File: config.mk
export PLATFORM = ihp-sg13g2
export DESIGN_NAME = px_stream_arbiter_flat
export DESIGN_NICKNAME = d
export VERILOG_FILES = /design/src/rtl/px_stream_arbiter_pkg.sv /design/src/rtl/px_stream_arbiter_if.sv /design/src/rtl/px_stream_arbiter_tag_fifo.sv /design/src/rtl/px_stream_arbiter.sv /design/src/flat_wrapper.sv
export SDC_FILE = /design/constraint.sdc
export NUM_CORES = 1
export LEC_CHECK = 0
export ABC_AREA = 1
export BUFFER_PORTS_ARGS = -buffer_cell sg13g2_buf_2
export CAP_MARGIN = 20
export CORE_MARGIN = 24
export CORE_UTILIZATION = 45
export DETAILED_ROUTE_END_ITERATION = 7
export PLACE_DENSITY = 0.74
export SLEW_MARGIN = 20
export SYNTH_ARGS = -nofsm -noshare
export SYNTH_HDL_FRONTEND = slang
export SYNTH_SLANG_ARGS = --single-unit
File: constraint.sdc
create_clock -name clk_i -period 1.6 [get_ports clk_i]
set_input_delay 0.48 -clock clk_i [delete_from_list [all_inputs] [get_ports clk_i]]
set_output_delay 0.48 -clock clk_i [all_outputs]
set_load 0.005 [all_outputs]
File: src/rtl/px_stream_arbiter_pkg.sv
// Shared constants and types for the pixel stream arbiter: pixel width, mode encodings
// and the source identifier stored in the tag FIFO.
package px_stream_arbiter_pkg;

    localparam int MAX_PIXEL_BITS = 24;

    localparam logic [1:0] ARB_MODE_REQ0 = 2'b00;
    localparam logic [1:0] ARB_MODE_REQ1 = 2'b01;
    localparam logic [1:0] ARB_MODE_RR   = 2'b10;
    localparam logic [1:0] ARB_MODE_PRIO = 2'b11;

    typedef enum logic {
        SRC_SPI  = 1'b0,
        SRC_LFSR = 1'b1
    } src_e;

endpackage

File: src/rtl/px_stream_arbiter_if.sv
// Pixel buses around the arbiter: two requester streams and the shared datapath.
// Every stream is a pulse handshake: data is valid only in the single cycle its rdy strobe is high.
interface px_stream_arbiter_if #(
    parameter int PX_W = 24
);
    logic [PX_W-1:0] s0_px_i;
    logic            s0_rdy_i;
    logic [PX_W-1:0] s0_px_o;
    logic            s0_rdy_o;
    logic [PX_W-1:0] s1_px_i;
    logic            s1_rdy_i;
    logic [PX_W-1:0] s1_px_o;
    logic            s1_rdy_o;
    logic [PX_W-1:0] dp_px_o;
    logic            dp_rdy_o;
    logic [PX_W-1:0] dp_px_i;
    logic            dp_rdy_i;

    modport slave (
        input  s0_px_i, s0_rdy_i, s1_px_i, s1_rdy_i, dp_px_i, dp_rdy_i,
        output s0_px_o, s0_rdy_o, s1_px_o, s1_rdy_o, dp_px_o, dp_rdy_o
    );

    modport master (
        output s0_px_i, s0_rdy_i, s1_px_i, s1_rdy_i, dp_px_i, dp_rdy_i,
        input  s0_px_o, s0_rdy_o, s1_px_o, s1_rdy_o, dp_px_o, dp_rdy_o
    );
endinterface

File: src/rtl/px_stream_arbiter_tag_fifo.sv
// In-order record of which source issued each pixel still inside the datapath.
// Pointers wrap naturally because DEPTH is a power of two.
module px_tag_fifo
    import px_stream_arbiter_pkg::*;
#(
    parameter int DEPTH = 4
) (
    input  logic clk_i,
    input  logic nreset_i,
    input  logic flush_i,
    input  logic push_i,
    input  src_e push_tag_i,
    input  logic pop_i,
    output src_e head_o,
    output logic full_o,
    output logic empty_o
);
    localparam int AW = $clog2(DEPTH);

    src_e          mem [DEPTH];
    logic [AW-1:0] wr_ptr;
    logic [AW-1:0] rd_ptr;
    logic [AW:0]   count;

    assign head_o  = mem[rd_ptr];
    assign full_o  = (count == (AW+1)'(DEPTH));
    assign empty_o = (count == '0);

    always_ff @(posedge clk_i or negedge nreset_i) begin
        if (!nreset_i) begin
            wr_ptr <= '0;
            rd_ptr <= '0;
            count  <= '0;
            for (int i = 0; i < DEPTH; i++) mem[i] <= SRC_SPI;
        end else if (flush_i) begin
            wr_ptr <= '0;
            rd_ptr <= '0;
            count  <= '0;
        end else begin
            if (push_i) begin
                mem[wr_ptr] <= push_tag_i;
                wr_ptr      <= wr_ptr + 1'b1;
            end
            if (pop_i) rd_ptr <= rd_ptr + 1'b1;
            case ({push_i, pop_i})
                2'b10:   count <= count + 1'b1;
                2'b01:   count <= count - 1'b1;
                default: count <= count;
            endcase
        end
    end
endmodule

File: src/rtl/px_stream_arbiter.sv
// Shares one pixel datapath between two pulse-handshake sources: one holding register per source,
// mode-selected grant, and in-order routing of datapath results back to the issuing source.
module px_stream_arbiter
    import px_stream_arbiter_pkg::*;
#(
    parameter int PX_W      = MAX_PIXEL_BITS,
    parameter int TAG_DEPTH = 4
) (
    input  logic                clk_i,
    input  logic                nreset_i,
    input  logic [1:0]          mode_i,
    input  logic                enable_i,
    input  logic                flush_i,
    px_stream_arbiter_if.slave  bus,
    output logic [1:0]          overflow_o,
    output logic                spurious_o,
    output logic                busy_o
);
    logic [PX_W-1:0] hold [2];
    logic [PX_W-1:0] px_in [2];
    logic [1:0]      valid;
    logic [1:0]      rdy_in;
    logic [1:0]      elig;
    logic [1:0]      grant;
    src_e            last_grant;
    src_e            head_tag;
    logic            tag_full;
    logic            tag_empty;
    logic            pop;

    logic [PX_W-1:0] dp_px_q, s0_px_q, s1_px_q;
    logic            dp_rdy_q, s0_rdy_q, s1_rdy_q;

    assign px_in[0]  = bus.s0_px_i;
    assign px_in[1]  = bus.s1_px_i;
    assign rdy_in    = {bus.s1_rdy_i, bus.s0_rdy_i};

    assign bus.dp_px_o  = dp_px_q;
    assign bus.dp_rdy_o = dp_rdy_q;
    assign bus.s0_px_o  = s0_px_q;
    assign bus.s0_rdy_o = s0_rdy_q;
    assign bus.s1_px_o  = s1_px_q;
    assign bus.s1_rdy_o = s1_rdy_q;

    assign busy_o = (|valid) || !tag_empty;
    assign pop    = bus.dp_rdy_i && !tag_empty && !flush_i;

    // Full comes from the registered count, so a same-cycle pop never unblocks a grant.
    always_comb begin
        elig[0] = valid[0] && (mode_i != ARB_MODE_REQ1);
        elig[1] = valid[1] && (mode_i != ARB_MODE_REQ0);
        grant   = 2'b00;
        if (enable_i && !flush_i && !tag_full) begin
            if (elig[0] && elig[1]) begin
                if (mode_i == ARB_MODE_RR && last_grant == SRC_SPI) grant = 2'b10;
                else                                                 grant = 2'b01;
            end else if (elig[0]) begin
                grant = 2'b01;
            end else if (elig[1]) begin
                grant = 2'b10;
            end
        end
    end

    px_tag_fifo #(.DEPTH(TAG_DEPTH)) u_tag_fifo (
        .clk_i      (clk_i),
        .nreset_i   (nreset_i),
        .flush_i    (flush_i),
        .push_i     (|grant),
        .push_tag_i (grant[1] ? SRC_LFSR : SRC_SPI),
        .pop_i      (pop),
        .head_o     (head_tag),
        .full_o     (tag_full),
        .empty_o    (tag_empty)
    );

    always_ff @(posedge clk_i or negedge nreset_i) begin
        if (!nreset_i) begin
            hold[0]    <= '0;
            hold[1]    <= '0;
            valid      <= '0;
            last_grant <= SRC_LFSR;
            dp_px_q    <= '0;
            dp_rdy_q   <= 1'b0;
            s0_px_q    <= '0;
            s0_rdy_q   <= 1'b0;
            s1_px_q    <= '0;
            s1_rdy_q   <= 1'b0;
            overflow_o <= '0;
            spurious_o <= 1'b0;
        end else begin
            dp_rdy_q <= |grant;
            if (|grant) begin
                dp_px_q    <= grant[1] ? hold[1] : hold[0];
                last_grant <= grant[1] ? SRC_LFSR : SRC_SPI;
            end
            // A strobe landing in the cycle its own hold is granted refills the slot.
            for (int n = 0; n < 2; n++) begin
                if (flush_i) begin
                    valid[n] <= 1'b0;
                end else if (rdy_in[n]) begin
                    if (valid[n] && !grant[n]) begin
                        overflow_o[n] <= 1'b1;
                    end else begin
                        hold[n]  <= px_in[n];
                        valid[n] <= 1'b1;
                    end
                end else if (grant[n]) begin
                    valid[n] <= 1'b0;
                end
            end
            s0_rdy_q <= pop && (head_tag == SRC_SPI);
            s1_rdy_q <= pop && (head_tag == SRC_LFSR);
            if (pop && head_tag == SRC_SPI)  s0_px_q <= bus.dp_px_i;
            if (pop && head_tag == SRC_LFSR) s1_px_q <= bus.dp_px_i;
            if (bus.dp_rdy_i && tag_empty) spurious_o <= 1'b1;
        end
    end
endmodule

File: src/flat_wrapper.sv
// flat-port wrapper written by rule: the top's interface ports become plain ports
module px_stream_arbiter_flat import px_stream_arbiter_pkg::*;
#(
    parameter int PX_W      = MAX_PIXEL_BITS,
    parameter int TAG_DEPTH = 4
)
  (clk_i, nreset_i, mode_i, enable_i, flush_i, overflow_o, spurious_o, busy_o, bus_s0_px_i, bus_s0_rdy_i, bus_s1_px_i, bus_s1_rdy_i, bus_dp_px_i, bus_dp_rdy_i, bus_s0_px_o, bus_s0_rdy_o, bus_s1_px_o, bus_s1_rdy_o, bus_dp_px_o, bus_dp_rdy_o);
  px_stream_arbiter_if #(.PX_W(PX_W)) bus_i ();
  input  logic clk_i;
  input  logic nreset_i;
  input  logic [1:0] mode_i;
  input  logic enable_i;
  input  logic flush_i;
  output logic [1:0] overflow_o;
  output logic spurious_o;
  output logic busy_o;
  input wire logic [$bits(bus_i.s0_px_i)-1:0] bus_s0_px_i;
  input wire logic [$bits(bus_i.s0_rdy_i)-1:0] bus_s0_rdy_i;
  input wire logic [$bits(bus_i.s1_px_i)-1:0] bus_s1_px_i;
  input wire logic [$bits(bus_i.s1_rdy_i)-1:0] bus_s1_rdy_i;
  input wire logic [$bits(bus_i.dp_px_i)-1:0] bus_dp_px_i;
  input wire logic [$bits(bus_i.dp_rdy_i)-1:0] bus_dp_rdy_i;
  output wire logic [$bits(bus_i.s0_px_o)-1:0] bus_s0_px_o;
  output wire logic [$bits(bus_i.s0_rdy_o)-1:0] bus_s0_rdy_o;
  output wire logic [$bits(bus_i.s1_px_o)-1:0] bus_s1_px_o;
  output wire logic [$bits(bus_i.s1_rdy_o)-1:0] bus_s1_rdy_o;
  output wire logic [$bits(bus_i.dp_px_o)-1:0] bus_dp_px_o;
  output wire logic [$bits(bus_i.dp_rdy_o)-1:0] bus_dp_rdy_o;
  assign bus_i.s0_px_i = bus_s0_px_i;
  assign bus_i.s0_rdy_i = bus_s0_rdy_i;
  assign bus_i.s1_px_i = bus_s1_px_i;
  assign bus_i.s1_rdy_i = bus_s1_rdy_i;
  assign bus_i.dp_px_i = bus_dp_px_i;
  assign bus_i.dp_rdy_i = bus_dp_rdy_i;
  assign bus_s0_px_o = bus_i.s0_px_o;
  assign bus_s0_rdy_o = bus_i.s0_rdy_o;
  assign bus_s1_px_o = bus_i.s1_px_o;
  assign bus_s1_rdy_o = bus_i.s1_rdy_o;
  assign bus_dp_px_o = bus_i.dp_px_o;
  assign bus_dp_rdy_o = bus_i.dp_rdy_o;
  px_stream_arbiter #(.PX_W(PX_W), .TAG_DEPTH(TAG_DEPTH)) u_core (.clk_i(clk_i), .nreset_i(nreset_i), .mode_i(mode_i), .enable_i(enable_i), .flush_i(flush_i), .bus(bus_i), .overflow_o(overflow_o), .spurious_o(spurious_o), .busy_o(busy_o));
endmodule
==> flow_summary.json <==
{
  "outcome": "finished, violations left",
  "wl_per_cell_um": 29.7,
  "n_antenna_cell": 0,
  "fill_cells": 1105,
  "crit_slowest_cell": "dfrbpq_1",
  "syn_nets": 593,
  "clock_path_buffers": 3,
  "tap_cells": 0,
  "start_kind": "flip-flop",
  "coreArea_um2": 22600,
  "antenna_found_initial": 0,
  "ys_warn_count": 1,
  "ys_seq_area_share_pct": 65.0,
  "hold_buffers": 0,
  "vias": 4394,
  "drive_gt1_share_pct": 32.0,
  "violations": "max-fanout violations",
  "syn_inst": 512,
  "totalNegativeSetupSlack_ps": 0,
  "cts-root-buf": "buf_8",
  "fmax_ghz": 0.668,
  "critical-path-max-stage-delay_ps": 200,
  "hold_depth": 1,
  "yosysTopAreaCell": "dfrbpq_1",
  "cts_buffers": 49,
  "cp-end-kind": "output pin",
  "drc": 0,
  "cts_resized": 0,
  "avgViaCountPerCell": 5.66,
  "r2r_end": "u_core.hold[3]$_DFFE_PN0P_",
  "ios": 160,
  "dp_hpwl_mm": 17.9,
  "r2r_start": "u_core.valid[1]$_DFFE_PN0P_",
  "syn_to_final_growth_pct": 30.5,
  "drv_fanout": 1,
  "setup_viol": 0,
  "drt-initial-drc-count": 216,
  "grt_max_degree": 17,
  "fin_nets": 848,
  "die_width_um": 201,
  "postRouteWirelength_mm": 23.1,
  "grt_usage_pct": 7.71,
  "worstMarginPinSlew_ps": 272,
  "rsz0062_at_grt": "no",
  "r2r_slack_ps": 270,
  "final_antenna_net_count": 0,
  "crit_required_ps": 1120,
  "period_needed_ps": 1500,
  "cp_max_fo": 4,
  "worst-setup-path-type": "reg -> out",
  "drv_cap": 0,
  "grt_pass1_wl_mm": 35.0,
  "drt_pass1_iterations": 4,
  "start_util_pct": 46.8,
  "cp.arrival_ps": 1020,
  "synth_top_area_share_pct": 65.0,
  "clk_latency_ps": 380,
  "synth_ff_type": "dfrbpq_1",
  "gr-total-overflow": 0,
  "worst-path-buf-inv": 2,
  "synth.top_cells.by_count": "dfrbpq_1, inv_1, nor2_1",
  "cts_setup_buffers": 0,
  "postSynthAreaPerCell_um2": 20.6,
  "crit_path_cell_trace": "nor2_2 > nand2_1 > inv_1 > nand3b_1 > buf_2",
  "cts.sink_count": 140,
  "yosysMostFrequentCell": "dfrbpq_1",
  "cts_tree": "done",
  "utilization_pct": 61.0,
  "finalClockSkew_ps": 17.3,
  "p_per_area_nw_per_um2": 929,
  "ys_ff_latch": 140,
  "reg2reg_depth": 9,
  "rows": 39,
  "crit_family": "simple AND/OR/NAND/NOR gates",
  "die_h_um": 201,
  "grt_pass1_vias": 4966,
  "gp_congestion": 0.579,
  "finalHoldViolCount": 0,
  "yosys-top-cells-area": "dfrbpq_1, mux2_1, a21oi_1, nor2_1, inv_1",
  "hp-class": "reg -> reg",
  "synthDistinctLibCells": 28,
  "syn_area_um2": 10600,
  "port_buffers": 159,
  "maxSlewViolCount": 0,
  "htreeDepth": 5,
  "finalCritPeriodShare_pct": 93.6,
  "cts.reportedPaths.clkPinSlew_ps": 20,
  "holdPathEnd": "u_core.spurious_o$_DFFE_PN0P_",
  "p_leak_nw": 666,
  "vdd_drop_max_mv": 12.2,
  "die_area_um2": 40500,
  "relSlewSlack_pct": 89.2,
  "hp-start": "u_core.spurious_o$_DFFE_PN0P_"
}
==> layer usage <==
layer / routed length, µm / GRT usage, %
Metal4: 186 / 0.0222
Metal5: 0 / 0
Metal2: 11800 / 17.9
Metal3: 11100 / 13.4
==> logic make-up after synthesis <==
group | count (synthesis) | share of synthesized area [%]
xor+xnor | 1 | 0.138
compound gates | 118 | 10.7
flops | 140 | 65.0
buf+inv | 97 | 7.46
mux | 47 | 8.08
simple gates | 109 | 8.61
==> state kept, by name (all words and copies together) (netlist names), 2 cells and up <==
name                      count
u_core.bus.dp_px_o           24
u_core.bus.s0_px_o           24
u_core.bus.s1_px_o           24
u_core.hold                  48
u_core.overflow_o             2
u_core.u_tag_fifo.count       3
u_core.u_tag_fifo.mem         4
u_core.u_tag_fifo.rd_ptr      2
u_core.u_tag_fifo.wr_ptr      2
u_core.valid                  2
==> per-stage QoR <==
stage / cell area, µm² / cells / worst slack, ps / power, W / hold slack (ps)
after floorplan: 10600 / 512 / 249 / 0.00745 / 269
after global placement: 12200 / 715 / 20.6 / 0.00849 / 272
after detailed placement: 12200 / 716 / -34.0 / 0.00859 / 277
after CTS: 13800 / 777 / 67.4 / 0.0129 / 268
after global routing: 13800 / 777 / 11.1 / 0.0133 / 234
final: 13800 / 777 / 102 / 0.0128 / 282
==> final cells by class <==
type	instances	area, µm²	area share [%]
clock buffers	49	1500	10.9
clock inverters	12	65.3	0.474
multi-input cells	275	2910	21.1
inverters	72	421	3.06
repair buffers	229	2020	14.6
flip-flops and latches	140	6860	49.8
==> worst max-delay path by stage <==
stage,end,slack (ps),startpoint,cells after the start
6_report,busy_o,100,u_core.u_tag_fifo.count[0]$_DFFE_PN0P_,5
5_1_grt,busy_o,10,u_core.u_tag_fifo.count[0]$_DFFE_PN0P_,5
4_1_cts,busy_o,70,u_core.u_tag_fifo.count[0]$_DFFE_PN0P_,5
3_5_place_dp,u_core.bus.dp_px_o[0]$_DFFE_PN0P_,-30,mode_i[1],10
3_3_place_gp,u_core.u_tag_fifo.count[2]$_DFFE_PN0P_,20,mode_i[1],13
2_1_floorplan,u_core.hold[0]$_DFFE_PN0P_,250,flush_i,10
==> placed cells by master (no fill, tap or decap), types with 26 or more instances in the layout <==
cell,instances
buf_2,170
dfrbpq_1,140
inv_1,78
nor2_1,62
a21oi_1,60
buf_1,55
mux2_1,47
buf_8,35
o21ai_1,29
a22oi_1,26
==> where the power goes <==
part	switching (W)	internal [W]
registers	0.000408	0.00622
logic	0.000945	0.000972
clock network	0.00127	0.00298
total	0.00262	0.0102
Power figures use the tool's default switching activity.
